This run uses the ASAP7 PDK with modified .lib files. The gates' delay, capacitance and power values were changed, so the results differ from those of the original ASAP7. The other PDK files (.lef, .gds, wire RC) are unchanged.

**src/rtl/cmp_sched_pkg.sv**
```systemverilog
// cmp_sched_pkg: shared definitions for the CMP scheduler.
//   - CMPOp codes understood by the comparator (CMP_BEQ, CMP_BIOAL).
//   - Scheduler FSM state encoding.
//   - Result bundle and the op-based masking helper.
package cmp_sched_pkg;

  localparam int unsigned CmpOpW = 2;

  // CMPOp codes; every other code is reported back as an error.
  localparam logic [CmpOpW-1:0] CMP_BEQ   = 2'b00;
  localparam logic [CmpOpW-1:0] CMP_BIOAL = 2'b01;

  typedef enum logic [1:0] {
    SchedIdle = 2'b00,
    SchedEval = 2'b01,
    SchedResp = 2'b10
  } sched_state_e;

  typedef struct packed {
    logic zero;
    logic ovf;
    logic err;
  } cmp_res_t;

  // The comparator drives both flags for every op, so a flag is only meaningful
  // when the latched op actually asked for it.
  function automatic cmp_res_t mask_result(logic [CmpOpW-1:0] op, logic zero, logic ovf);
    cmp_res_t res;
    res.zero = (op == CMP_BEQ) & zero;
    res.ovf  = (op == CMP_BIOAL) & ovf;
    res.err  = (op != CMP_BEQ) && (op != CMP_BIOAL);
    return res;
  endfunction

endpackage

```
**src/rtl/cmp_sched_cmp.sv**
```systemverilog
// cmp_sched_cmp: the shared comparator datapath.
//   a, b      in  DW  operands
//   zero      out 1   a == b
//   overflow  out 1   signed overflow of a + b
// Purely combinational; both flags are produced regardless of the requested op.
module cmp_sched_cmp #(
  parameter int unsigned DW = 32
) (
  input  logic [DW-1:0] a,
  input  logic [DW-1:0] b,
  output logic          zero,
  output logic          overflow
);

  logic [DW:0] sum;

  // Sign-extend both operands by one bit; the top two sum bits differ on overflow.
  always_comb begin
    sum      = {a[DW-1], a} + {b[DW-1], b};
    zero     = (a == b);
    overflow = sum[DW] ^ sum[DW-1];
  end

endmodule

```
**src/rtl/cmp_sched.sv**
```systemverilog
// cmp_sched: round-robin scheduler sharing one comparator between two requesters.
//   clk, reset            clock and synchronous active-high reset
//   req_valid/req_ready   per-port request handshake (bit i = port i)
//   req_a0/req_b0/req_op0 port 0 (branch resolver) operands and CMPOp
//   req_a1/req_b1/req_op1 port 1 (add-overflow checker) operands and CMPOp
//   rsp_valid/rsp_ready   per-port response handshake; only the owner sees valid
//   rsp_zero/ovf/err      registered result, held until the owner accepts it
// One operation in flight: IDLE (grant) -> EVAL (compute) -> RESP (hold) -> IDLE.
module cmp_sched
  import cmp_sched_pkg::*;
#(
  parameter int unsigned DW  = 32,
  parameter int unsigned OPW = 2
) (
  input  logic           clk,
  input  logic           reset,
  input  logic [1:0]     req_valid,
  output logic [1:0]     req_ready,
  input  logic [DW-1:0]  req_a0,
  input  logic [DW-1:0]  req_b0,
  input  logic [OPW-1:0] req_op0,
  input  logic [DW-1:0]  req_a1,
  input  logic [DW-1:0]  req_b1,
  input  logic [OPW-1:0] req_op1,
  output logic [1:0]     rsp_valid,
  input  logic [1:0]     rsp_ready,
  output logic           rsp_zero,
  output logic           rsp_ovf,
  output logic           rsp_err
);

  sched_state_e   state_q, state_d;
  logic           last_grant_q, last_grant_d;
  logic           owner_q, owner_d;
  logic [DW-1:0]  a_q, a_d;
  logic [DW-1:0]  b_q, b_d;
  logic [OPW-1:0] op_q, op_d;
  cmp_res_t       res_q, res_d;

  logic [1:0]     grant;
  logic           handshake;
  logic           cmp_zero;
  logic           cmp_ovf;

  cmp_sched_cmp #(
    .DW(DW)
  ) u_cmp (
    .a        (a_q),
    .b        (b_q),
    .zero     (cmp_zero),
    .overflow (cmp_ovf)
  );

  // Arbiter: a lone requester wins; on a tie the port that did not win last time wins.
  always_comb begin
    grant = 2'b00;
    unique case (req_valid)
      2'b01:   grant = 2'b01;
      2'b10:   grant = 2'b10;
      2'b11:   grant = last_grant_q ? 2'b01 : 2'b10;
      default: grant = 2'b00;
    endcase
  end

  // Gated by reset so nothing is accepted in the reset cycle.
  assign req_ready = ((state_q == SchedIdle) && !reset) ? grant : 2'b00;
  assign handshake = |(req_valid & req_ready);

  always_comb begin
    state_d      = state_q;
    last_grant_d = last_grant_q;
    owner_d      = owner_q;
    a_d          = a_q;
    b_d          = b_q;
    op_d         = op_q;
    res_d        = res_q;
    unique case (state_q)
      SchedIdle: begin
        if (handshake) begin
          owner_d      = req_ready[1];
          last_grant_d = req_ready[1];
          a_d          = req_ready[1] ? req_a1  : req_a0;
          b_d          = req_ready[1] ? req_b1  : req_b0;
          op_d         = req_ready[1] ? req_op1 : req_op0;
          state_d      = SchedEval;
        end
      end
      SchedEval: begin
        res_d   = mask_result(CmpOpW'(op_q), cmp_zero, cmp_ovf);
        state_d = SchedResp;
      end
      SchedResp: begin
        // Only the owner's ready bit releases the result.
        if (rsp_ready[owner_q]) begin
          state_d = SchedIdle;
        end
      end
      default: state_d = SchedIdle;
    endcase
  end

  always_ff @(posedge clk) begin
    if (reset) begin
      state_q      <= SchedIdle;
      last_grant_q <= 1'b1;
      owner_q      <= 1'b0;
      a_q          <= '0;
      b_q          <= '0;
      op_q         <= '0;
      res_q        <= '0;
    end else begin
      state_q      <= state_d;
      last_grant_q <= last_grant_d;
      owner_q      <= owner_d;
      a_q          <= a_d;
      b_q          <= b_d;
      op_q         <= op_d;
      res_q        <= res_d;
    end
  end

  assign rsp_valid = (state_q == SchedResp) ? (owner_q ? 2'b10 : 2'b01) : 2'b00;
  assign rsp_zero  = res_q.zero;
  assign rsp_ovf   = res_q.ovf;
  assign rsp_err   = res_q.err;

endmodule

```
**config.mk**
```make
export PLATFORM = asap7
export DESIGN_NAME = cmp_sched
export DESIGN_NICKNAME = d
export VERILOG_FILES = /design/src/rtl/cmp_sched_pkg.sv /design/src/rtl/cmp_sched_cmp.sv /design/src/rtl/cmp_sched.sv
export SDC_FILE = /design/constraint.sdc
export NUM_CORES = 1
export LEC_CHECK = 0
export BUFFER_PORTS_ARGS = -buffer_cell BUFx2_ASAP7_75t_R
export CORE_ASPECT_RATIO = 0.7
export CORE_MARGIN = 0.75
export CORE_UTILIZATION = 47
export CORNER = WC
export DETAILED_ROUTE_END_ITERATION = 16
export PLACE_DENSITY = 0.82
export SYNTH_ARGS = -nofsm -noshare
export SYNTH_HDL_FRONTEND = slang
export SYNTH_SLANG_ARGS = --single-unit
export WC_NLDM_LIB_FILES = /design/modified/asap7sc7p5t_AO_RVT_SS_nldm_211120.lib /design/modified/asap7sc7p5t_INVBUF_RVT_SS_nldm_220122.lib /design/modified/asap7sc7p5t_OA_RVT_SS_nldm_211120.lib /design/modified/asap7sc7p5t_SIMPLE_RVT_SS_nldm_211120.lib /design/modified/asap7sc7p5t_SEQ_RVT_SS_nldm_220123.lib
```
**constraint.sdc**
```tcl
# times in ps, capacitances in fF
create_clock -name clk -period 850 [get_ports clk]
set_clock_uncertainty 5 [all_clocks]
set_input_delay 42.5 -clock clk [delete_from_list [all_inputs] [get_ports clk]]
set_output_delay 42.5 -clock clk [all_outputs]
set_load 2 [all_outputs]
```
**asap7_excerpts/config.mk**
```make
# Excerpt of asap7/config.mk
# The design's config.mk overrides what is set with ?=.
export DONT_USE_CELLS          = *x1p*_ASAP7* *xp*_ASAP7*
export DONT_USE_CELLS          += SDF* ICG*
export IO_PLACER_H             ?= M4
export IO_PLACER_V             ?= M5
export PLACE_DENSITY ?= 0.60
export MIN_ROUTING_LAYER       ?= M2
export MIN_CLK_ROUTING_LAYER   ?= M4
export MAX_ROUTING_LAYER       ?= M7
```
**asap7_excerpts/tech.lef**
```lef
# Excerpt of asap7/lef/asap7_tech_1x_201209.lef
LAYER M1
  TYPE ROUTING ;
  DIRECTION VERTICAL ;
  PITCH 0.036 ;
  WIDTH 0.018 ;
END M1
LAYER M2
  TYPE ROUTING ;
  DIRECTION HORIZONTAL ;
  WIDTH 0.018 ;
  PITCH 0.045 0.036 ;
END M2
LAYER M3
  TYPE ROUTING ;
  DIRECTION VERTICAL ;
  PITCH 0.036 ;
  WIDTH 0.018 ;
END M3
LAYER M4
  TYPE ROUTING ;
  DIRECTION HORIZONTAL ;
  PITCH 0.048 ;
  WIDTH 0.024 ;
END M4
LAYER M5
  TYPE ROUTING ;
  DIRECTION VERTICAL ;
  PITCH 0.048 ;
  WIDTH 0.024 ;
END M5
LAYER M6
  TYPE ROUTING ;
  DIRECTION HORIZONTAL ;
  PITCH 0.064 ;
  WIDTH 0.032 ;
END M6
LAYER M7
  TYPE ROUTING ;
  DIRECTION VERTICAL ;
  PITCH 0.064 ;
  WIDTH 0.032 ;
  TYPE ROUTING ;
  DIRECTION VERTICAL ;
END M7
# Excerpt of asap7/lef/asap7sc7p5t_28_R_1x_220121a.lef
SITE asap7sc7p5t
  CLASS CORE ;
  SIZE 0.054 BY 0.270 ;
END asap7sc7p5t
```
**asap7_excerpts/setRC.tcl**
```tcl
# Excerpt of asap7/setRC.tcl
# kohm/um and fF/um, for estimates until the routed wires are extracted.
set_layer_rc -layer M2 -resistance 4.62311E-02 -capacitance 1.84542E-01
set_layer_rc -layer M3 -resistance 3.63251E-02 -capacitance 1.53955E-01
set_layer_rc -layer M4 -resistance 2.03083E-02 -capacitance 1.89434E-01
set_layer_rc -layer M5 -resistance 1.93005E-02 -capacitance 1.71593E-01
set_layer_rc -layer M6 -resistance 1.18619E-02 -capacitance 1.76146E-01
set_layer_rc -layer M7 -resistance 1.25311E-02 -capacitance 1.47030E-01
set_wire_rc -signal -resistance 3.23151E-02 -capacitance 1.73323E-01
set_wire_rc -clock -resistance 5.13971E-02 -capacitance 1.44549E-01
```
**asap7_excerpts/modified/cells.lib**
```liberty
/* modified .lib: these are not the original PDK's values */
/* Excerpt of the modified library that the flow read. It holds, for a selection of cell families,
   the type with the most instances after synthesis. It also covers part of the worst setup path
   after synthesis. Some of that path's arcs have their delay table, with only the index points near
   the path's slews and loads. Where several tables fit an arc's edges, the slowest sets its delay;
   tables that set no delay on this path are left out. The other tables are samples, cut to their
   first index points. Units and nominal conditions, the same in each file, are given once.
   Everything else is left out. */
/* /design/modified/asap7sc7p5t_AO_RVT_SS_nldm_211120.lib (modified) */
library (asap7sc7p5t_AO_RVT_SS_nldm_211120) {
  delay_model : table_lookup;
  capacitive_load_unit (1,ff);
  leakage_power_unit : "1pW";
  time_unit : "1ps";
  voltage_unit : "1V";
  nom_voltage : 0.63;
  lu_table_template (delay_template_7x7_x1) {
    variable_1 : input_net_transition;
    variable_2 : total_output_net_capacitance;
  }
  power_lut_template (power_template_7x7_x1) {
    variable_1 : input_transition_time;
    variable_2 : total_output_net_capacitance;
  }
  cell (AO221x1_ASAP7_75t_R) {
    area : 0.1458;
    leakage_power () {
      value : 3819.52;
    }
    pin (Y) {
      direction : output;
      function : "(A1 * A2) + (B1 * B2) + (C)";
      max_capacitance : 46.08;
      internal_power () {
        related_pin : "C";
        when : "(!A1 * !A2 * !B1 * !B2)";
        rise_power (power_template_7x7_x1) {
          index_1 ("5, 10");
          index_2 ("0.72, 1.44, 2.88");
          values ( \
            "0.0498445, 0.0515643, 0.0531058", \
            "0.049053, 0.0508156, 0.052415" \
          );
        }
      }
    }
    pin (A1) {
      direction : input;
      capacitance : 0.441527;
    }
    pin (A2) {
      direction : input;
      capacitance : 0.408715;
    }
    pin (B1) {
      direction : input;
      capacitance : 0.488493;
    }
    pin (B2) {
      direction : input;
      capacitance : 0.455572;
    }
    pin (C) {
      direction : input;
      capacitance : 0.452374;
    }
  }
  cell (AOI21x1_ASAP7_75t_R) {
    area : 0.11664;
    pin (Y) {
      direction : output;
      function : "(!A1 * !B) + (!A2 * !B)";
      max_capacitance : 23.04;
      timing () {
        related_pin : "A2";
        timing_sense : negative_unate;
        timing_type : combinational;
        cell_rise (delay_template_7x7_x1) {
          index_1 ("10, 20, 40, 80");
          index_2 ("0.36, 0.72, 1.44");
          values ( \
            "13.4903, 15.7666, 20.251", \
            "15.9313, 18.2574, 22.7406", \
            "19.3625, 22.1568, 27.3513", \
            "23.9416, 27.434, 33.9101" \
          );
        }
      }
    }
    pin (A1) {
      direction : input;
      capacitance : 1.03974;
    }
    pin (A2) {
      direction : input;
      capacitance : 0.894206;
    }
    pin (B) {
      direction : input;
      capacitance : 1.07701;
    }
  }
}
/* /design/modified/asap7sc7p5t_INVBUF_RVT_SS_nldm_220122.lib (modified) */
library (asap7sc7p5t_INVBUF_RVT_SS_nldm_211120) {
  lu_table_template (delay_template_7x7_x1) {
    variable_1 : input_net_transition;
    variable_2 : total_output_net_capacitance;
  }
  cell (BUFx2_ASAP7_75t_R) {
    area : 0.0729;
    leakage_power () {
      value : 4733.61;
    }
    pin (Y) {
      direction : output;
      function : "A";
      max_capacitance : 92.16;
      timing () {
        related_pin : "A";
        timing_sense : positive_unate;
        timing_type : combinational;
        cell_rise (delay_template_7x7_x1) {
          index_1 ("5, 10");
          index_2 ("1.44, 2.88");
          values ( \
            "20.2579, 24.655", \
            "21.8325, 26.2492" \
          );
        }
      }
    }
    pin (A) {
      direction : input;
      capacitance : 0.51663;
    }
  }
  cell (INVx1_ASAP7_75t_R) {
    area : 0.04374;
    leakage_power () {
      value : 1315.31;
    }
    pin (Y) {
      direction : output;
      function : "!A";
      max_capacitance : 46.08;
      timing () {
        related_pin : "A";
        timing_sense : negative_unate;
        timing_type : combinational;
        cell_rise (delay_template_7x7_x1) {
          index_1 ("5, 10, 20");
          index_2 ("0.72, 1.44, 2.88");
          values ( \
            "6.2597, 9.21268, 15.0436", \
            "7.37447, 10.3478, 16.1854", \
            "9.5823, 12.6181, 18.4688" \
          );
        }
      }
    }
    pin (A) {
      direction : input;
      capacitance : 0.636643;
    }
  }
}
/* /design/modified/asap7sc7p5t_OA_RVT_SS_nldm_211120.lib (modified) */
library (asap7sc7p5t_OA_RVT_SS_nldm_211120) {
  lu_table_template (delay_template_7x7_x1) {
    variable_1 : input_net_transition;
    variable_2 : total_output_net_capacitance;
  }
  power_lut_template (power_template_7x7_x1) {
    variable_1 : input_transition_time;
    variable_2 : total_output_net_capacitance;
  }
  cell (OA211x2_ASAP7_75t_R) {
    area : 0.11664;
    leakage_power () {
      value : 2895.69;
    }
    pin (Y) {
      direction : output;
      function : "(A1 * B * C) + (A2 * B * C)";
      max_capacitance : 92.16;
      timing () {
        related_pin : "A1";
        timing_sense : positive_unate;
        timing_type : combinational;
        cell_rise (delay_template_7x7_x1) {
          index_1 ("5, 10");
          index_2 ("1.44, 2.88, 5.76");
          values ( \
            "23.457, 27.5022, 34.2735", \
            "24.3173, 28.3525, 35.1321" \
          );
        }
      }
      internal_power () {
        related_pin : "C";
        when : "(!A1 * A2 * B)";
        rise_power (power_template_7x7_x1) {
          index_1 ("5, 10");
          index_2 ("1.44, 2.88, 5.76");
          values ( \
            "0.121131, 0.124306, 0.128819", \
            "0.120562, 0.123745, 0.128301" \
          );
        }
      }
    }
    pin (A1) {
      direction : input;
      capacitance : 0.50682;
    }
    pin (A2) {
      direction : input;
      capacitance : 0.539171;
    }
    pin (B) {
      direction : input;
      capacitance : 0.408735;
    }
    pin (C) {
      direction : input;
      capacitance : 0.420175;
    }
  }
}
/* /design/modified/asap7sc7p5t_SIMPLE_RVT_SS_nldm_211120.lib (modified) */
library (asap7sc7p5t_SIMPLE_RVT_SS_nldm_211120) {
  lu_table_template (delay_template_7x7_x1) {
    variable_1 : input_net_transition;
    variable_2 : total_output_net_capacitance;
  }
  cell (AND2x2_ASAP7_75t_R) {
    area : 0.08748;
    leakage_power () {
      value : 3094.09;
    }
    pin (Y) {
      direction : output;
      function : "(A * B)";
      max_capacitance : 92.16;
      timing () {
        related_pin : "A";
        timing_sense : positive_unate;
        timing_type : combinational;
        cell_rise (delay_template_7x7_x1) {
          index_1 ("5, 10");
          index_2 ("1.44, 2.88, 5.76");
          values ( \
            "25.2151, 30.271, 39.176", \
            "26.4858, 31.5392, 40.4504" \
          );
        }
      }
    }
    pin (A) {
      direction : input;
      capacitance : 0.416171;
    }
    pin (B) {
      direction : input;
      capacitance : 0.456061;
    }
  }
  cell (MAJx2_ASAP7_75t_R) {
    area : 0.13122;
    leakage_power () {
      value : 6457.56;
    }
    pin (Y) {
      direction : output;
      function : "(A * B) + (A * C) + (B * C)";
      max_capacitance : 92.16;
      timing () {
        related_pin : "A";
        timing_sense : positive_unate;
        timing_type : combinational;
        cell_rise (delay_template_7x7_x1) {
          index_1 ("5, 10, 20");
          index_2 ("1.44, 2.88");
          values ( \
            "24.7338, 29.3276", \
            "25.9236, 30.5046", \
            "28.4173, 32.9883" \
          );
        }
      }
    }
    pin (A) {
      direction : input;
      capacitance : 0.611468;
    }
    pin (B) {
      direction : input;
      capacitance : 1.15085;
    }
    pin (C) {
      direction : input;
      capacitance : 0.970883;
    }
  }
  cell (NAND2x1_ASAP7_75t_R) {
    area : 0.08748;
    leakage_power () {
      value : 1295.27;
    }
    pin (Y) {
      direction : output;
      function : "(!A) + (!B)";
      max_capacitance : 46.08;
      timing () {
        related_pin : "A";
        timing_sense : negative_unate;
        timing_type : combinational;
        cell_rise (delay_template_7x7_x1) {
          index_1 ("5, 10");
          index_2 ("0.72, 1.44, 2.88");
          values ( \
            "10.1145, 13.3216, 19.6008", \
            "11.2254, 14.4601, 20.7654" \
          );
        }
      }
    }
    pin (A) {
      direction : input;
      capacitance : 0.721421;
    }
    pin (B) {
      direction : input;
      capacitance : 0.721066;
    }
  }
  cell (NOR2x1_ASAP7_75t_R) {
    area : 0.08748;
    leakage_power () {
      value : 3043.19;
    }
    pin (Y) {
      direction : output;
      function : "(!A * !B)";
      max_capacitance : 46.08;
      timing () {
        related_pin : "A";
        timing_sense : negative_unate;
        timing_type : combinational;
        cell_rise (delay_template_7x7_x1) {
          index_1 ("5, 10");
          index_2 ("0.72, 1.44");
          values ( \
            "12.6897, 16.9213", \
            "14.1749, 18.4379" \
          );
        }
      }
    }
    pin (A) {
      direction : input;
      capacitance : 0.836782;
    }
    pin (B) {
      direction : input;
      capacitance : 0.850532;
    }
  }
  cell (OR2x2_ASAP7_75t_R) {
    area : 0.08748;
    leakage_power () {
      value : 3524.74;
    }
    pin (Y) {
      direction : output;
      function : "(A) + (B)";
      max_capacitance : 92.16;
    }
    pin (A) {
      direction : input;
      capacitance : 0.435191;
    }
    pin (B) {
      direction : input;
      capacitance : 0.447875;
    }
  }
  cell (OR4x1_ASAP7_75t_R) {
    area : 0.10206;
    pin (Y) {
      direction : output;
      function : "(A) + (B) + (C) + (D)";
      max_capacitance : 46.08;
      timing () {
        related_pin : "D";
        timing_sense : positive_unate;
        timing_type : combinational;
        cell_fall (delay_template_7x7_x1) {
          index_1 ("20, 40");
          index_2 ("0.72, 1.44, 2.88");
          values ( \
            "71.646, 79.2275, 91.3416", \
            "75.4702, 83.0605, 95.1652" \
          );
        }
      }
    }
    pin (A) {
      direction : input;
      capacitance : 0.509669;
    }
    pin (B) {
      direction : input;
      capacitance : 0.46909;
    }
    pin (C) {
      direction : input;
      capacitance : 0.465385;
    }
    pin (D) {
      direction : input;
      capacitance : 0.48295;
    }
  }
  cell (XOR2x2_ASAP7_75t_R) {
    area : 0.16038;
    leakage_power () {
      value : 7965.5;
    }
    pin (Y) {
      direction : output;
      function : "(A * !B) + (!A * B)";
      max_capacitance : 92.16;
      timing () {
        related_pin : "B";
        timing_sense : positive_unate;
        timing_type : combinational;
        when : "!A";
        cell_fall (delay_template_7x7_x1) {
          index_1 ("40, 80");
          index_2 ("1.44, 2.88");
          values ( \
            "43.9364, 48.9602", \
            "51.7327, 56.8481" \
          );
        }
      }
    }
    pin (A) {
      direction : input;
      capacitance : 0.948926;
    }
    pin (B) {
      direction : input;
      capacitance : 1.00929;
    }
  }
}
/* /design/modified/asap7sc7p5t_SEQ_RVT_SS_nldm_220123.lib (modified) */
library (asap7sc7p5t_SEQ_RVT_SS_nldm_220123) {
  lu_table_template (delay_template_7x7) {
    variable_1 : input_net_transition;
    variable_2 : total_output_net_capacitance;
  }
  power_lut_template (passive_power_template_7x1) {
    variable_1 : input_transition_time;
  }
  cell (DFFHQNx1_ASAP7_75t_R) {
    area : 0.2916;
    leakage_power () {
      value : 5037.18;
    }
    pin (QN) {
      direction : output;
      function : "IQN";
      max_capacitance : 46.08;
      timing () {
        related_pin : "CLK";
        timing_sense : non_unate;
        timing_type : rising_edge;
        cell_fall (delay_template_7x7) {
          index_1 ("5, 10");
          index_2 ("2.88, 5.76");
          values ( \
            "61.424, 74.3709", \
            "62.6627, 75.6133" \
          );
        }
      }
    }
    pin (CLK) {
      direction : input;
      capacitance : 0.424306;
      internal_power () {
        when : "(!D * !QN)";
        fall_power (passive_power_template_7x1) {
          index_1 ("5, 10, 20");
          values ( \
            "0.406172, 0.404279, 0.400592" \
          );
        }
      }
    }
    pin (D) {
      direction : input;
      capacitance : 0.49849;
    }
    ff (IQN,IQNN) {
      clocked_on : "CLK";
      next_state : "!D";
    }
  }
}
```
The following results are with the modified .lib, not the original.
Word level (Yosys, flattened, before mapping)
Index checks and enable logic that the tools add are counted.

operators by class
  add/sub/neg operators = 1
  $lt $le $gt $ge = 1
  eq/ne operators = 10
  muxes and demuxes = 13
  bitwise operators = 4
  reductions and logical operators = 9

operators by type and width
  kind                                                                           number
  32-bit two-way mux                                                             2
  32-bit by 32-bit adder with 33-bit output                                      1
  32-bit == test                                                                 1
  2-bit two-way mux                                                              7
  2-bit one-hot mux with 3 select lines                                          2
  2-bit by 1-bit == test with 1-bit output (second input constant)               3
  2-bit == test (second input constant)                                          3
  2-bit zero test                                                                2
  2-bit != test (second input constant)                                          2
  2-bit AND reduction                                                            2
  1-bit AND                                                                      2
  2-bit AND                                                                      1
  1-bit logical AND                                                              2
  1-bit by 2-bit less-than comparator with 1-bit output (second input constant)  1
  1-bit two-way mux                                                              2
  2-bit by 1-bit != test with 1-bit output (second input constant)               1
  2-bit nonzero test                                                             1
  2-bit OR reduction                                                             1
  1-bit zero test                                                                1
  1-bit XOR                                                                      1

storage, ports and cells
  register bits after elaboration = 73
  input port bits = 138
  output and inout bits = 7
  word-level logic and storage cells = 47

Depth between registers and ports, before layout
  depth in word-level cells = 7
  depth in mapped cells = 10
  mapped depth without buffers = 8

Hierarchy
Synthesis repeated with hierarchy kept, for this count alone.

unflattened totals
  cell total of the unflattened synthesis = 668
  area, all modules = 79.024 um^2

modules (own cells, without submodules)
  module         instances  cells an instance  area an instance (um^2)  seq. area each (um^2)
  cmp_sched      1          568                66.004                   21.287
  cmp_sched_cmp  1          100                13.020                   0.000

Least setup slack after synthesis
OpenSTA, ideal clock, no wires.

  path type = register -> register
  start point = reg b_q[19]
  end point = reg res_q (netlist bit rsp_zero)
  library setup time = 20.4 ps
  arrival = 495.7 ps
  data required time = 824.6 ps
  path slack = 328.9 ps
  stages on the path, launching flop included = 8
  buffers on the path = 0
  period minus slack after synthesis = 521.1 ps
  cell sequence = DFFHQNx1 > XOR2x2 > OR4x1 > OR5x1 > OR4x1 > OR4x1 > OR5x1 > AOI21x1

on the way
  longest elaborated chain between the ends = 2

ends and longest elaborated chain
  element                   line                 RTL
  start: declaration        cmp_sched.sv:36      logic [DW-1:0] b_q, b_d;
  start signal: assignment  cmp_sched.sv:108     b_q <= '0;
  start signal: assignment  cmp_sched.sv:116     b_q <= b_d;
  32-bit == test            cmp_sched_cmp.sv:20  zero = (a == b);
  1-bit AND                 cmp_sched_pkg.sv:29  res.zero = (op == CMP_BEQ) & zero;
  end signal: assignment    cmp_sched.sv:118     res_q <= res_d;
  end: declaration          cmp_sched.sv:38      cmp_res_t res_q, res_d;

Every way passes these cells.
A chain may end at the register's enable or synchronous reset.

Worst setup path after layout
  start point = reg last_grant_q
  end point = reg b_q[30]

on the way
  longest elaborated chain between the ends = 6
  elaborated cells on any way between the ends = 7
  classes of those cells = mux (4); bitwise (1); reduce/logical (2)

ends and longest elaborated chain
  element                                    line              RTL
  start: declaration                         cmp_sched.sv:33   logic last_grant_q, last_grant_d;
  start signal: assignment                   cmp_sched.sv:113  last_grant_q <= last_grant_d;
  2-bit two-way mux (*)                      cmp_sched.sv:60   2'b11: grant = last_grant_q ? 2'b01 : 2'b10;
  2-bit one-hot mux with 3 select lines (*)  cmp_sched.sv:57   unique case (req_valid)
  2-bit two-way mux (*)                      cmp_sched.sv:66   assign req_ready = ((state_q == SchedIdle) && !reset) ? grant : 2'b00;
  2-bit AND                                  cmp_sched.sv:67   assign handshake = |(req_valid & req_ready);
  2-bit OR reduction                         cmp_sched.sv:67
  2-bit AND reduction (no source line)       --

Mark *: on every way between the ends. The rest lies on a longest branch, timed or not.

Use of the excerpt's cells after synthesis
cells by type
  library cell      number  area (um^2)
  DFFHQNx1          73      21.287
  OA211x2           70      8.165
  AO221x1           67      9.769
  NOR2x1            64      5.599
  BUFx2             45      3.280
  MAJx2             29      3.805
  XOR2x2            28      4.491
  NAND2x1           18      1.575
  INVx1             18      0.787
  OR2x2             14      1.225
  AND2x2            11      0.962
  OR4x1             7       0.714
  AOI21x1           2       0.233
  other types (23)  57      6.838
  all cells         503     68.730

Cell delays on the worst setup path before layout
OpenSTA, ideal clock, no wires.

start of the path
  path type = register -> register
  launch clock arrival = 0.0 ps

arc by arc
  library cell  pins       edges         input transition (ps)  output load (fF)  cell delay (ps)  arrival at the output (ps)
  DFFHQNx1      CLK to QN  rise to fall  0.0                    3.60              63.4             63.4
  XOR2x2        B to Y     fall to fall  41.9                   2.28              47.2             110.6
  OR4x1         C to Y     fall to fall  20.8                   0.44              67.7             178.3
  OR5x1         A to Y     fall to fall  23.4                   0.48              71.0             249.3
  OR4x1         D to Y     fall to fall  28.2                   0.47              70.6             319.9
  OR4x1         B to Y     fall to fall  23.7                   0.43              65.4             385.3
  OR5x1         E to Y     fall to fall  23.3                   0.89              91.1             476.4
  AOI21x1       A2 to Y    fall to rise  33.7                   0.50              19.3             495.7

end of the path
  arrival = 495.7 ps
  data required time = 824.6 ps
  path slack = 328.9 ps

The following results are with the modified .lib, not the original.
==> results.cfg <==
[status]
run_status = completed

[final_layout]
layout-drive-gt1-share = 0.5796
nNetsFinal = 818
synthToLayoutAreaGrowth_pct = 23.25
n_antenna_cell = 0

[logic_synthesis]
synthArstFlopShare = 0
syn_nets = 641
synth_cell_type_count = 36
synth_most_common_cell = DFFHQNx1
syn_inst = 503
yosysSeqAreaShare = 0.3097
synth_seq_cells = 73
synth_common_cells = 73 x DFFHQNx1, 70 x OA211x2, 67 x AO221x1
synthFlopType = DFFHQNx1
syn_area_per_cell_um2 = 0.1366
synth_area_um2 = 68.73
ys_warn_count = 1
synth_top_cell_area_share = 0.3097
synth_area_leader_cell = DFFHQNx1
synthTopCellsByArea = DFFHQNx1 31%, AO221x1 14%, OA211x2 12%

[floorplanning]
coreArea_um2 = 144.0
io_pins = 145
die_x_um = 15.95
fp-row-count = 37
dieArea_um2 = 185.3
fp.dieH_um = 11.62
start_util = 0.4772

[clocking]
cts_tree = built
clkTransAtPathRegs_ps = 28
h-tree-depth = 3
numCtsBuffers = 9
clk_path_buf_depth = 2
holdBufCountCts = 66
clkSinkCount = 73
clk_latency_ps = 74
cts_resized = 0
cts_setup_buffers = 0
root_buffer = BUFx4

[timing]
slew_headroom = 0.1663
worstMarginPinSlew_ps = 266.8
rsz0062_at_grt = false
slew_violations = 0
hold_viol = 0
period_share = 0.6856
setup_tns_ps = 0
finalSetupViolCount = 0
max_freq_ghz = 1.716
period_minus_slack_ps = 582.7

[route]
wl_m2_um = 636
dr_total_vias = 6016
dr_wl_m3_um = 721
ant_nets = 0
wire_per_inst_um = 2.188
drc_errors = 0
m4WireLength_um = 248
drt_iter0_drc = 201
routed_wl_mm = 1.661
drtPass1Iterations = 5
via_per_inst = 7.926

[pwr]
switchingPower_mw = 0.06671
power_mw = 0.2162
pwr-share-comb = 0.308
powerDensity_nw_per_um2 = 2552
pwr-share-clk = 0.251
p_sw_frac = 0.3086
p_leak_nw = 2029
intPower_mw = 0.1474
pwr-share-seq = 0.441
peakVddDrop_v = 0.0009319

[worst_setup_path]
critPathCaptureType = flop
cp_max_fo = 85
start_kind = flop
arrival_ps = 648
cp_data_required_time_ps = 915
worst-setup-path-type = flop to flop

[min_path]
hold_class = input port to flop

[global_routing]
grt_max_degree = 86
grtUsageTotal = 0.1072
grt-ovfl-total = 0
grt_pass1_wl_mm = 2.567
grt_pass1_vias = 5470

[job]
cap_violations = 0

[placed_design]
place_congestion = 0.5757
hpwl_mm = 1.160
port_buffers = 144
-- through the flow --
step / setup WS, ps / cell area, µm² / cells / hold slack, ps / utilization
after floorplan: 328.9 / 68.73 / 503 / 33.18 / -
after global placement: 305.8 / 78.18 / 677 / 64.75 / 0.5428
after detailed placement: 298.8 / 78.18 / 677 / 66.02 / 0.5428
after CTS: 302.9 / 84.71 / 759 / 2.972 / 0.5881
after global routing: 251.1 / 84.71 / 759 / 3.325 / 0.5881
final: 267.3 / 84.71 / 759 / 6.089 / 0.5881
-- power by group through the flow --
stage                     combinational, mW  clock, mW  sequential [mW]
after floorplan                      0.0507          0           0.0952
after global placement               0.0606          0           0.0976
after detailed placement             0.0615          0           0.0977
after CTS                            0.0662     0.0543           0.0953
after global routing                 0.0696     0.0569           0.0961
final                                0.0666     0.0542           0.0953
-- logic make-up after synthesis --
kind of cell / synth area share
DFF: 0.3097
adders and majority gates: 0.05537
AOI/OAI and AO/OA: 0.3099
and+or+nand+nor: 0.1850
buffers and inverters: 0.06258
xor gates and xnor gates: 0.07743
-- final timing paths --
| path | from | endpoint | slack (ps) | cells past startpoint |
|---|---|---|---|---|
| worst max-delay path | last_grant_q | b_q[30] | 267 | 7 |
| worst min register to register | last_grant_q | last_grant_q | 67 | 2 |
| worst min-delay path | reset | rsp_zero | 6 | 3 |
| worst max register to register | last_grant_q | b_q[30] | 267 | 7 |
-- cells in the final DEF (no fill, tap or decap), types with 4 or more instances in the layout --
cell / n
OA211x2: 70
INVx1: 16
OA21x2: 5
AO221x1: 67
NOR2x1: 64
AO21x1: 4
OR4x1: 7
OR2x2: 14
OAI21x1: 5
OR3x1: 4
AND3x1: 11
AND2x2: 11
NAND2x1: 18
XOR2x2: 28
DFFHQNx1: 73
BUFx4: 9
MAJx2: 29
BUFx2: 214
-- routing by layer --
layer | vias to the layer above | share of wire | track usage
M3 | 568 | 0.43 | 0.1913
M6 | 0 | 0 | 0
M5 | 0 | 0.033 | 0.02454
M4 | 78 | 0.15 | 0.03751
M2 | 3099 | 0.38 | 0.2729
M1 | 2271 | - | -
M7 | - | 0 | 0
-- flip-flops by register name, summed over array words and instances, names as in the netlist --
signal	cells
a_q	32
rsp_err	1
rsp_zero	1
last_grant_q	1
rsp_ovf	1
op_q	2
owner_q	1
b_q	32
state_q	2
-- worst max-delay path, cell delays in order, from the launching register on --
cell	delay [ps]
DFFHQNx1	61
AO21x1	35
OR4x1	115
INVx3	93
BUFx5	100
NOR2x1	29
AO221x1	48
OA211x2	34
-- area by class of cell --
type                            instances  area (µm²)
Fill cell                             724       59.33
Multi-Input combinational cell        365       43.14
Sequential cell                        73       21.29
Timing Repair Buffer                  213       15.57
Tap cell                               74       2.158
Clock buffer                           14       1.589
Inverter                               18      0.8311
Clock inverter                          2      0.1312
No activity file was read; power rests on OpenSTA's default activity.
